`config.mk`:
```
export PLATFORM = ihp-sg13g2
export DESIGN_NAME = control_sequencer
export DESIGN_NICKNAME = d
export VERILOG_FILES = /design/src/rtl/control_sequencer_pkg.sv /design/src/rtl/control_sequencer_program_counter.sv /design/src/rtl/control_sequencer.sv
export SDC_FILE = /design/constraint.sdc
export NUM_CORES = 1
export LEC_CHECK = 0
export ABC_AREA = 1
export BUFFER_PORTS_ARGS = -buffer_cell sg13g2_buf_1
export CORE_MARGIN = 35
export CORE_UTILIZATION = 48
export DETAILED_ROUTE_END_ITERATION = 7
export HOLD_SLACK_MARGIN = 0.1
export PLACE_DENSITY = 0.88
export SKIP_CTS_REPAIR_TIMING = 1
export SLEW_MARGIN = 20
export SYNTH_ARGS = -nofsm -noshare
export SYNTH_HDL_FRONTEND = slang
export SYNTH_HIERARCHICAL = 1
export SYNTH_SLANG_ARGS = --single-unit
```
`constraint.sdc`:
```
create_clock -name clock -period 1.33 [get_ports clock]
set_input_delay 0.0665 -clock clock [delete_from_list [all_inputs] [get_ports clock]]
set_output_delay 0.0665 -clock clock [all_outputs]
set_load 0.03 [all_outputs]
```
`src/rtl/control_sequencer_pkg.sv`:
```
// Shared sizes and state encodings for the multi-cycle control sequencer.
// The sequencer and its program counter both import this package.
package control_sequencer_pkg;

    localparam int unsigned WordSize    = 16;
    localparam int unsigned InsAddrSize = 8;

    localparam logic [2:0] StateIdle      = 3'd0;
    localparam logic [2:0] StateFetch     = 3'd1;
    localparam logic [2:0] StateDecode    = 3'd2;
    localparam logic [2:0] StateExecute   = 3'd3;
    localparam logic [2:0] StateMemory    = 3'd4;
    localparam logic [2:0] StateWriteback = 3'd5;
    localparam logic [2:0] StateHalted    = 3'd6;

    typedef enum logic [2:0] {
        StIdle      = StateIdle,
        StFetch     = StateFetch,
        StDecode    = StateDecode,
        StExecute   = StateExecute,
        StMemory    = StateMemory,
        StWriteback = StateWriteback,
        StHalted    = StateHalted
    } seq_state_e;

endpackage

```
`src/rtl/control_sequencer_program_counter.sv`:
```
// Program counter with the branch flag/target latched in EXECUTE.
// On each advance strobe it moves to the latched target or to PC+1.
module program_counter
    import control_sequencer_pkg::*;
#(
    parameter int unsigned INS_ADDR_SIZE = InsAddrSize
) (
    input  logic                     clock,
    input  logic                     reset,
    input  logic                     latch_en_i,
    input  logic                     branch_taken_i,
    input  logic [INS_ADDR_SIZE-1:0] branch_target_i,
    input  logic                     advance_i,
    output logic [INS_ADDR_SIZE-1:0] pc_o
);

    logic [INS_ADDR_SIZE-1:0] pc_q, pc_d;
    logic                     br_taken_q;
    logic [INS_ADDR_SIZE-1:0] br_target_q;

    always_comb begin
        pc_d = pc_q;
        if (advance_i) begin
            pc_d = br_taken_q ? br_target_q : pc_q + {{(INS_ADDR_SIZE-1){1'b0}}, 1'b1};
        end
    end

    always_ff @(posedge clock or posedge reset) begin
        if (reset) begin
            pc_q        <= '0;
            br_taken_q  <= 1'b0;
            br_target_q <= '0;
        end else begin
            pc_q <= pc_d;
            if (latch_en_i) begin
                br_taken_q  <= branch_taken_i;
                br_target_q <= branch_target_i;
            end
        end
    end

    assign pc_o = pc_q;

endmodule

```
`src/rtl/control_sequencer.sv`:
```
// Multi-cycle sequencer: steps each instruction FETCH/DECODE/EXECUTE/[MEMORY]/WRITEBACK,
// issues one-hot stage enables, and counts retired instructions.
module control_sequencer
    import control_sequencer_pkg::*;
#(
    parameter int unsigned WORD_SIZE     = WordSize,
    parameter int unsigned INS_ADDR_SIZE = InsAddrSize
) (
    input  logic                     clock,
    input  logic                     reset,
    input  logic                     halt,
    input  logic                     mem_access,
    input  logic                     branch_taken,
    input  logic [INS_ADDR_SIZE-1:0] branch_target,
    input  logic                     memory_ready,
    output logic [INS_ADDR_SIZE-1:0] ins_pointer,
    output logic                     fetch_enable,
    output logic                     decode_enable,
    output logic                     execute_enable,
    output logic                     memory_enable,
    output logic                     writeback_enable,
    output logic                     halted,
    output logic [WORD_SIZE-1:0]     retired_count
);

    seq_state_e           state_q, state_d;
    logic [WORD_SIZE-1:0] retired_q, retired_d;
    logic                 retire;

    always_comb begin
        state_d          = state_q;
        fetch_enable     = 1'b0;
        decode_enable    = 1'b0;
        execute_enable   = 1'b0;
        memory_enable    = 1'b0;
        writeback_enable = 1'b0;
        halted           = 1'b0;
        unique case (state_q)
            StIdle: state_d = StFetch;
            StFetch: begin
                fetch_enable = 1'b1;
                state_d      = StDecode;
            end
            StDecode: begin
                decode_enable = 1'b1;
                state_d       = halt ? StHalted : StExecute;
            end
            StExecute: begin
                execute_enable = 1'b1;
                state_d        = mem_access ? StMemory : StWriteback;
            end
            StMemory: begin
                memory_enable = 1'b1;
                if (memory_ready) state_d = StWriteback;
            end
            StWriteback: begin
                writeback_enable = 1'b1;
                state_d          = StFetch;
            end
            StHalted: halted = 1'b1;
            default:  state_d = StIdle;
        endcase
    end

    assign retire    = writeback_enable;
    assign retired_d = retire ? retired_q + {{(WORD_SIZE-1){1'b0}}, 1'b1} : retired_q;

    always_ff @(posedge clock or posedge reset) begin
        if (reset) begin
            state_q   <= StIdle;
            retired_q <= '0;
        end else begin
            state_q   <= state_d;
            retired_q <= retired_d;
        end
    end

    assign retired_count = retired_q;

    program_counter #(
        .INS_ADDR_SIZE (INS_ADDR_SIZE)
    ) u_program_counter (
        .clock           (clock),
        .reset           (reset),
        .latch_en_i      (execute_enable),
        .branch_taken_i  (branch_taken),
        .branch_target_i (branch_target),
        .advance_i       (retire),
        .pc_o            (ins_pointer)
    );

endmodule
```
After elaboration in Yosys (flattened, before gate mapping):

Cells that the tools add are included.

* register bits after elaboration: 36
* input port bits: 14
* word-level logic and storage cells: 29

* bitwise gates (word level): 1
* eq/ne operators: 7
* reduce and logical (&&, ||, !) cells: 3
* muxes and demuxes: 11
* add/sub/neg operators: 2

Operators by type and width (count)
* one-hot mux 3 bit (6 select lines): 1
* adder 16 x 1 -> 16 bit (second input constant): 1
* equality test 3 bit (second input constant): 3
* adder 8 x 1 -> 8 bit (second input constant): 1
* 2-to-1 mux 8 bit: 1
* 2-to-1 mux 1 bit: 7
* equality test 3 x 2 -> 1 bit (second input constant): 2
* 2-to-1 mux 3 bit: 2
* equality test 3 x 1 -> 1 bit (second input constant): 1
* logical NOT 3 bit: 1
* != test 2 bit (second input constant): 1
* AND reduction 2 bit: 1
* OR reduction 2 bit: 1
* inverter 1 bit: 1

Longest topological paths before layout:

Gate-level depths: netlist of the first run.

* depth after elaboration: 3
* depth in mapped cells: 9
* gate-level depth less buffers: 9

By module:

The synthesis of the first run kept the hierarchy.

Modules (own cells, without submodules)
* control_sequencer: instances 1, area each 1562.2 um^2, cells an instance 87
* program_counter: instances 1, area each 1422.3 um^2, cells an instance 82

Worst setup path before layout of the first run:

OpenSTA, ideal clock, no wires.

* path type: register to register
* start point: register state_q[1]
* end point: register retired_q[15], in the netlist retired_count[15]
* arrival time: 1.282 ns
* buffers on the path: 0
* stages on the path, launching flop included: 10
* data required time: 1.210 ns
* setup slack: -0.072 ns
* path through: dfrbpq_1 > inv_4 > nor2b_2 > nand3_1 > nor3_2 > nand3_1 > nor2_2 > nand3_1 > nand2_1 > nand2_1

* word-level cells in the longest chain between the ends: 2

RTL lines
* from (decl): line control_sequencer.sv:26 `seq_state_e state_q, state_d;`
* from (signal assigned): line control_sequencer.sv:70 `state_q <= StIdle;`
* from (signal assigned): line control_sequencer.sv:73 `state_q <= state_d;`
* equality test 3 bit: line control_sequencer.sv:38 `unique case (state_q)`
* 2-to-1 mux 1 bit: line control_sequencer.sv:38
* net writeback_enable: line control_sequencer.sv:21 `output logic writeback_enable,`
* to (signal assigned): line control_sequencer.sv:74 `retired_q <= retired_d;`
* to (decl): line control_sequencer.sv:27 `logic [WORD_SIZE-1:0] retired_q, retired_d;`

The timed path passes the listed nets, and every way through them passes these cells.
A chain may end at the register's enable or synchronous reset.

Worst setup path in the final report of the first run:

* start point: register state_q[0]
* end point: register retired_q[15], in the netlist retired_count[15]

* word-level cells in the longest chain between the ends: 2

RTL lines (line)
* equality test 3 bit: control_sequencer.sv:38
* 2-to-1 mux 1 bit: control_sequencer.sv:38

Every way passes these cells.

==> flow_summary.toml, run 1 <==
[global_route]
first_global_vias = 1306
grt_max_degree = 9
grt_pass1_wl_um = 8930
antenna_found_initial = 0
grt-ovfl-total = 0
grt_usage_pct = 3.76

[yosys]
yosys.area.top_type = "dfrbpq_1"
syn_area_um2 = 2980
syn_nets = 183
synth-seq-cells = 36
ys_top_cells_by_area = "dfrbpq_1 (59%), nand2_1 (6.1%), inv_1 (4.4%)"
ys_seq_area_share_pct = 59.1
synth_cell_type_count = 23
syn-instance-count = 169
yosys.area.top_type_share_pct = 59.1
ys.warnings.count = 4
syn_area_per_cell_um2 = 17.7

[die]
row_count = 20
tapCellCount = 0
design.die.area_um2 = 22200
die_h_um = 149
io-pin-count = 44
placeableCoreArea_um2 = 5950
start_util_pct = 50.2
die_width_um = 149

[clock_network]
htreeDepth = 3
clockBufferDepth = 2
cts-root-buf = "buf_4"
clock_latency_ps = 220
clock_sinks = 36
clk_pin_slew_ps = 40
cts_buffers = 9
cts_tree = "built"

[timing]
fin_ws_ps = 84.2
slew_headroom_pct = 91.2
post-route-period-util_pct = 93.7
fmax_mhz = 803
fin_crit_ps = 1250
finalHoldViolCount = 0
drv_fanout = 0
finClkSkew_ps = 4.69
grt_setup_unrepaired = "false"
setup_viol = 0
fin_hold_ws_ps = 291
slew_viol_final = 0
tightest_slew_ps = 220

[hold_path]
holdPathStages = 1
hold_path_class = "register to register"
whs_endpoint = "retired_count[6]"
min_from = "retired_count[6]"

[final_layout]
fin_nets = 261
area_growth_pct = 26.1
diodes = 0
final_common_cell = "buf_1"
mostFrequentLayoutCells = "buf_1 (58), dfrbpq_1 (35), inv_1 (28), nand2_1 (25)"
drive_above_1_share_pct = 7.54
instances_no_fill = 252
final_cell_area_um2 = 3760

[detailed_routing]
ant_nets = 0
via_per_inst = 5.15
wl_metal3_um = 2460
num_vias = 1297
drt_iter0_markers = 85
firstDrtPassIters = 4
drc = 0
routed_wirelength_um = 6090
metal4_length_um = 35
wl_per_cell_um = 24.2
drt-metal2-wl_um = 3600

[critical_path]
crit_path_start_kind = "register"
r2r_cells = 9
max_stage_delay_ps = 230
cpMaxStageDelayCell = "dfrbpq_1"
critPathRequiredTime_ps = 1430
rr_startpoint = "state_q[0]"
critPathCaptureType = "register"
path_max_fanout = 5
path_delay_family = "simple AND/OR/NAND/NOR gates"
critPathArrivalTime_ps = 1340
reg2reg_slack_ps = 80
path_common_cell = "nand3_1"
path_cells = "nand2_2 > nor2b_2 > nand3_1 > nor3_2 > nand3_1 > buf_4 > nor3_2 > nand3_1 > nand2_1"
critPathKind = "register to register"
worst-path-buf-inv = 1
r2r_end = "retired_count[15]"

[placed_design]
place_congestion = 0.530
portBuffers = 43
dp_hpwl_um = 4990
placed_cells = 222
placed_cell_area_um2 = 3360
place_ws_ps = 1.67

[pwr]
total_power_uw = 3760
ir_drop_mv = 11.6
leakage_uw = 0.155
p_per_area_nw_per_um2 = 997

[run]
maxCapViolCount = 0

[status]
status = "completed"
==> cell type report <==
type / instances / area (um2)
Clock buffer: 12 / 152
Clock inverter: 4 / 21.8
Fill cell: 311 / 2190
Inverter: 25 / 142
Multi-Input combinational cell: 106 / 1060
Sequential cell: 36 / 1770
Timing Repair Buffer: 69 / 626
==> worst max-delay path by stage <==
stage / slack, ps / cells after the start / start / end
3_3_place_gp: 110 / 8 / state_q[1] / retired_count[15]
3_5_place_dp: 2 / 9 / state_q[0] / retired_count[15]
6_report: 80 / 9 / state_q[0] / retired_count[15]
5_1_grt: 0.3 / 9 / state_q[0] / retired_count[15]
4_1_cts: -2 / 8 / state_q[0] / retired_count[15]
2_1_floorplan: -60 / 8 / state_q[1] / retired_count[15]
==> routing by layer <==
metal   GRT usage, %  vias up  part of all wire [%]
Metal3          5.56       10                    40
Metal4             0        0                  0.57
Metal1             -      736                     -
Metal2          9.97      551                    59
Metal5             0        -                     0
==> cells in the mapped netlist (all sizes together) <==
cell type  instances
nor3               4
mux2               6
nor2              15
a21oi             14
inv               25
xnor2              7
nand4              2
nor2b              3
a22oi              5
nand2             27
a21o               1
o21ai              7
dfrbpq            36
xor2               5
nand2b             1
buf                2
nand3              9
==> sequential cells by signal, indices dropped and copies added, names as in the netlist <==
register                       cells
state_q                            3
u_program_counter/br_taken_q       1
u_program_counter/pc_o             8
retired_count                     16
u_program_counter/br_target_q      8
==> metrics by stage <==
step	util, %	setup TNS, ps
2_1_floorplan	-	-127
5_1_grt	63.3	0
6_report	63.3	0
3_3_place_gp	56.5	0
3_5_place_dp	56.5	0
4_1_cts	59.5	-2.32
==> power by group <==
group	switching, uW	internal [uW]
Clock	251	282
Sequential	186	1980
Combinational	678	375
Total	1110	2640
==> cells by family after synthesis <==
logic type	count (synthesis)	share of synthesized area, %
AOI/OAI and AO/OA	27	8.63
xor gates and xnor gates	12	5.84
buffers and inverters	27	5.47
DFF	36	59.1
muxes	6	3.65
and+or+nand+nor	61	17.3
No activity file was read; power rests on OpenSTA's default activity.
==> run 2, diff against run 1 <==
--- a/config.mk
+++ b/config.mk
@@ -8,12 +8,12 @@
 export ABC_AREA = 1
 export BUFFER_PORTS_ARGS = -buffer_cell sg13g2_buf_1
 export CORE_MARGIN = 35
-export CORE_UTILIZATION = 48
+export CORE_UTILIZATION = 49
+export CTS_BUF_LIST = sg13g2_buf_4 sg13g2_buf_8
 export DETAILED_ROUTE_END_ITERATION = 7
-export HOLD_SLACK_MARGIN = 0.1
-export PLACE_DENSITY = 0.88
+export HOLD_SLACK_MARGIN = 0.03
+export PLACE_DENSITY = 0.9
 export SKIP_CTS_REPAIR_TIMING = 1
-export SLEW_MARGIN = 20
 export SYNTH_ARGS = -nofsm -noshare
 export SYNTH_HDL_FRONTEND = slang
 export SYNTH_HIERARCHICAL = 1
==> flow_summary.toml, run 2 (same netlist as run 1, synthesis figures left out) <==
[critical_path]
critPathCaptureType = "register"
reg2reg_slack_ps = 80
path_max_fanout = 5
critPathArrivalTime_ps = 1340
critPathRequiredTime_ps = 1420
crit_path_start_kind = "register"
critPathKind = "register to register"
r2r_cells = 9

[placed_design]
dp_hpwl_um = 4870
placed_cell_area_um2 = 3360
place_congestion = 0.511
portBuffers = 43
placed_cells = 221

[detailed_routing]
metal4_length_um = 273
ant_nets = 0
drc = 0
drt_iter0_markers = 77
wl_per_cell_um = 25.4
routed_wirelength_um = 6140
via_per_inst = 5.56
firstDrtPassIters = 4
num_vias = 1345
drt-metal2-wl_um = 3010
wl_metal3_um = 2850

[timing]
fin_crit_ps = 1250
setup_viol = 0
fmax_mhz = 803
drv_fanout = 0
fin_hold_ws_ps = 42.6
finalHoldViolCount = 0
slew_viol_final = 0
tightest_slew_ps = 250
setup_tns_ps = 0
slew_headroom_pct = 90.0
post-route-period-util_pct = 93.6
finClkSkew_ps = 5.21

[clock_network]
clock_latency_ps = 210
cts-root-buf = "buf_4"
htreeDepth = 3
clockBufferDepth = 2
cts_buffers = 9
clock_sinks = 36
clk_pin_slew_ps = 40
cts_tree = "built"

[die]
die_width_um = 148
start_util_pct = 53.4
row_count = 19
die_h_um = 148
design.die.area_um2 = 21900
tapCellCount = 0
placeableCoreArea_um2 = 5580
io-pin-count = 44

[global_route]
antenna_found_initial = 0
grt_max_degree = 9
grt_pass1_wl_um = 8940
grt-ovfl-total = 0
grt_usage_pct = 3.77
first_global_vias = 1358

[pwr]
p_per_area_nw_per_um2 = 1020
pwr-share-comb_pct = 27.7
switching_share_pct = 29.5
clkPwrFrac_pct = 13.5
p_sw_uw = 1090
ir_drop_mv = 6.37
leakage_uw = 0.139
intPower_uw = 2600
p_seq_share_pct = 58.8
total_power_uw = 3690

[final_layout]
area_growth_pct = 21.3
mostFrequentLayoutCells = "buf_1 (55), dfrbpq_1 (35), inv_1 (28), nand2_1 (25)"
fillCellCount = 289
diodes = 0
final_cell_area_um2 = 3620
largest_register_ffs = 16
drive_above_1_share_pct = 8.26
final_common_cell = "buf_1"
fin_nets = 254
instances_no_fill = 242

[hold_path]
holdPathStages = 2
hold_path_class = "primary input to register"

[status]
status = "completed"

[run]
maxCapViolCount = 0
-- run 2: cell count changes in the layout (fill, tap and decap cells not counted), sizes merged --
cell,change
dlygate4sd3,-8
buf,-2
-- run 2: cell type report --
cell class / instances / area, um2 / share of cell area, %
Inverter: 25 / 142 / 3.91
Sequential cell: 36 / 1770 / 48.7
Multi-Input combinational cell: 106 / 1060 / 29.2
Timing Repair Buffer: 62 / 504 / 13.9
Clock buffer: 9 / 131 / 3.61
Clock inverter: 4 / 21.8 / 0.601
-- run 2: through the flow --
stage               setup WS [ps]  utilization [%]
floorplan                   -61.1                -
global placement             90.6             60.1
detailed placement           30.2             60.1
CTS                          15.3             62.9
global route                -14.6             64.8
finish                       84.6             64.8
-- run 2: path summary, 6_finish.rpt --
path / from / end
max: state_q[0] / retired_count[15]
min: branch_target[2] / u_program_counter/br_target_q[2]
max reg2reg: state_q[0] / retired_count[15]
min reg2reg: u_program_counter/br_target_q[7] / u_program_counter/br_target_q[7]
max in group asynchronous: reset / retired_count[0]
min in group asynchronous: reset / u_program_counter/br_target_q[6]
-- run 2: power groups by stage --
stage / sequential [uW] / clock (uW) / combinational [uW]
finish: 2170 / 498 / 1020
floorplan: 2320 / 0 / 558
global route: 2200 / 546 / 1140
CTS: 2170 / 514 / 1040
global placement: 2170 / 0 / 1010
detailed placement: 2190 / 0 / 1040
-- run 2: metal layers --
metal | GRT usage (%) | share of wire (%)
Metal2 | 8.88 | 49
Metal4 | 0 | 4.4
Metal3 | 6.44 | 46
Metal5 | 0 | 0
-- run 2: worst max-delay path, cell delays in order, from the launching register on --
cell and delay [ps]:
dfrbpq_1 240, nand2_2 70, nor2b_2 70, nand3_1 140, nor3_2 110, nand3_1 120
buf_4 110, nor3_2 130, nand3_1 90, nand2_1 50
==> run 3, diff against run 2 <==
--- a/config.mk
+++ b/config.mk
@@ -6,7 +6,7 @@
 export NUM_CORES = 1
 export LEC_CHECK = 0
 export ABC_AREA = 1
-export BUFFER_PORTS_ARGS = -buffer_cell sg13g2_buf_1
+export BUFFER_PORTS_ARGS = -buffer_cell sg13g2_buf_2
 export CORE_MARGIN = 35
 export CORE_UTILIZATION = 49
 export CTS_BUF_LIST = sg13g2_buf_4 sg13g2_buf_8
==> flow_summary.toml, run 3 (same netlist as run 1, synthesis figures left out) <==
[die]
placeableCoreArea_um2 = 5580
row_count = 19
tapCellCount = 0
die_width_um = 148
die_h_um = 148
start_util_pct = 53.4
io-pin-count = 44
design.die.area_um2 = 21900

[timing]
tightest_slew_ps = 208
setup_viol = 0
fmax_mhz = 783
fin_hold_ws_ps = 41.5
drv_fanout = 0
slew_headroom_pct = 91.7
post-route-period-util_pct = 96.0
fin_crit_ps = 1280
setup_tns_ps = 0
finClkSkew_ps = 2.86
finalHoldViolCount = 0
slew_viol_final = 0

[hold_path]
hold_path_class = "primary input to register"
holdPathStages = 3
min_from = "memory_ready"
whs_endpoint = "state_q[0]"

[critical_path]
worst-path-buf-inv = 2
rr_startpoint = "state_q[1]"
r2r_cells = 9
r2r_end = "retired_count[15]"
crit_path_start_kind = "register"
max_stage_delay_ps = 220
path_common_cell = "nand3_1"
path_delay_family = "simple AND/OR/NAND/NOR gates"
critPathCaptureType = "register"
critPathArrivalTime_ps = 1380
critPathRequiredTime_ps = 1440
path_cells = "inv_4 > nor2b_2 > nand3_1 > nor3_2 > nand3_1 > buf_4 > nor3_2 > nand3_1 > nand2_1"
reg2reg_slack_ps = 50
cpMaxStageDelayCell = "dfrbpq_2"
critPathKind = "register to register"
path_max_fanout = 6

[status]
status = "completed"

[detailed_routing]
drc = 0
drt-metal2-wl_um = 3320
ant_nets = 0
firstDrtPassIters = 4
via_per_inst = 5.48
metal4_length_um = 171
routed_wirelength_um = 6390
drt_iter0_markers = 82
wl_per_cell_um = 25.9
num_vias = 1353
wl_metal3_um = 2900

[clock_network]
cts_tree = "built"
cts_buffers = 9
clk_pin_slew_ps = 40
clock_latency_ps = 230
cts-root-buf = "buf_4"
htreeDepth = 3
clock_sinks = 36
clockBufferDepth = 2

[pwr]
ir_drop_mv = 9.09
p_seq_share_pct = 57.3
pwr-share-comb_pct = 29.1
leakage_uw = 0.138
switching_share_pct = 29.7
clkPwrFrac_pct = 13.6
p_sw_uw = 1130
intPower_uw = 2670
p_per_area_nw_per_um2 = 1010

[placed_design]
placed_cells = 222
place_congestion = 0.511
dp_hpwl_um = 4890
portBuffers = 43

[run]
maxCapViolCount = 0

[global_route]
grt_usage_pct = 3.78
grt-ovfl-total = 0
antenna_found_initial = 0
grt_pass1_wl_um = 8710
first_global_vias = 1331
grt_max_degree = 9

[final_layout]
drive_above_1_share_pct = 25.9
finish.utilization_pct = 67.6
final_common_cell = "buf_2"
largest_register_ffs = 16
fin_nets = 259
fillCellCount = 268
mostFrequentLayoutCells = "buf_2 (43), dfrbpq_1 (33), inv_1 (28), nand2_1 (25)"
instances_no_fill = 247
area_growth_pct = 26.4
diodes = 0
## run 3: worst reg2reg max path: stages, from the launching register on
cell      delay [ps]
dfrbpq_2         220
inv_4             40
nor2b_2          110
nand3_1          160
nor3_2           110
nand3_1          130
buf_4            120
nor3_2           130
nand3_1          100
nand2_1           60
## run 3: cell type report
class / instances / area (um2) / share of cell area (%)
Timing Repair Buffer: 67 / 653 / 17.3
Clock inverter: 4 / 21.8 / 0.577
Inverter: 25 / 142 / 3.75
Sequential cell: 36 / 1770 / 46.9
Multi-Input combinational cell: 106 / 1060 / 28.0
Clock buffer: 9 / 131 / 3.46
## run 3: worst max-delay path by stage
stage                    start                 to  slack (ps)  depth (start not counted)
floorplan           state_q[1]  retired_count[15]         -60                          8
global placement    state_q[1]  retired_count[15]         100                          8
detailed placement  state_q[0]  retired_count[15]          30                          9
CTS                 state_q[0]  retired_count[15]          10                          8
global route        state_q[1]  retired_count[15]         -40                          9
finish              state_q[1]  retired_count[15]          50                          9
## run 3: metal layers
layer | up-vias | track usage [%] | part of all wire (%)
Metal1 | 726 | - | -
Metal2 | 605 | 8.92 | 52
Metal3 | 22 | 6.42 | 45
Metal4 | 0 | 0 | 2.7
Metal5 | - | 0 | 0
## run 3: power by group through the flow
stage / Clock, uW / Combinational (uW) / Sequential, uW
floorplan: 0 / 558 / 2320
global placement: 0 / 1080 / 2170
detailed placement: 0 / 1100 / 2180
CTS: 520 / 1100 / 2170
global route: 568 / 1220 / 2210
finish: 517 / 1100 / 2170
## run 3: stage by stage
step	setup slack (ps)	power, uW	cell area, um2
2_1_floorplan	-61.1	2880	2990
3_3_place_gp	98.9	3250	3440
3_5_place_dp	30.1	3280	3440
4_1_cts	13.6	3790	3590
5_1_grt	-38.6	4000	3770
6_report	53.2	3790	3770
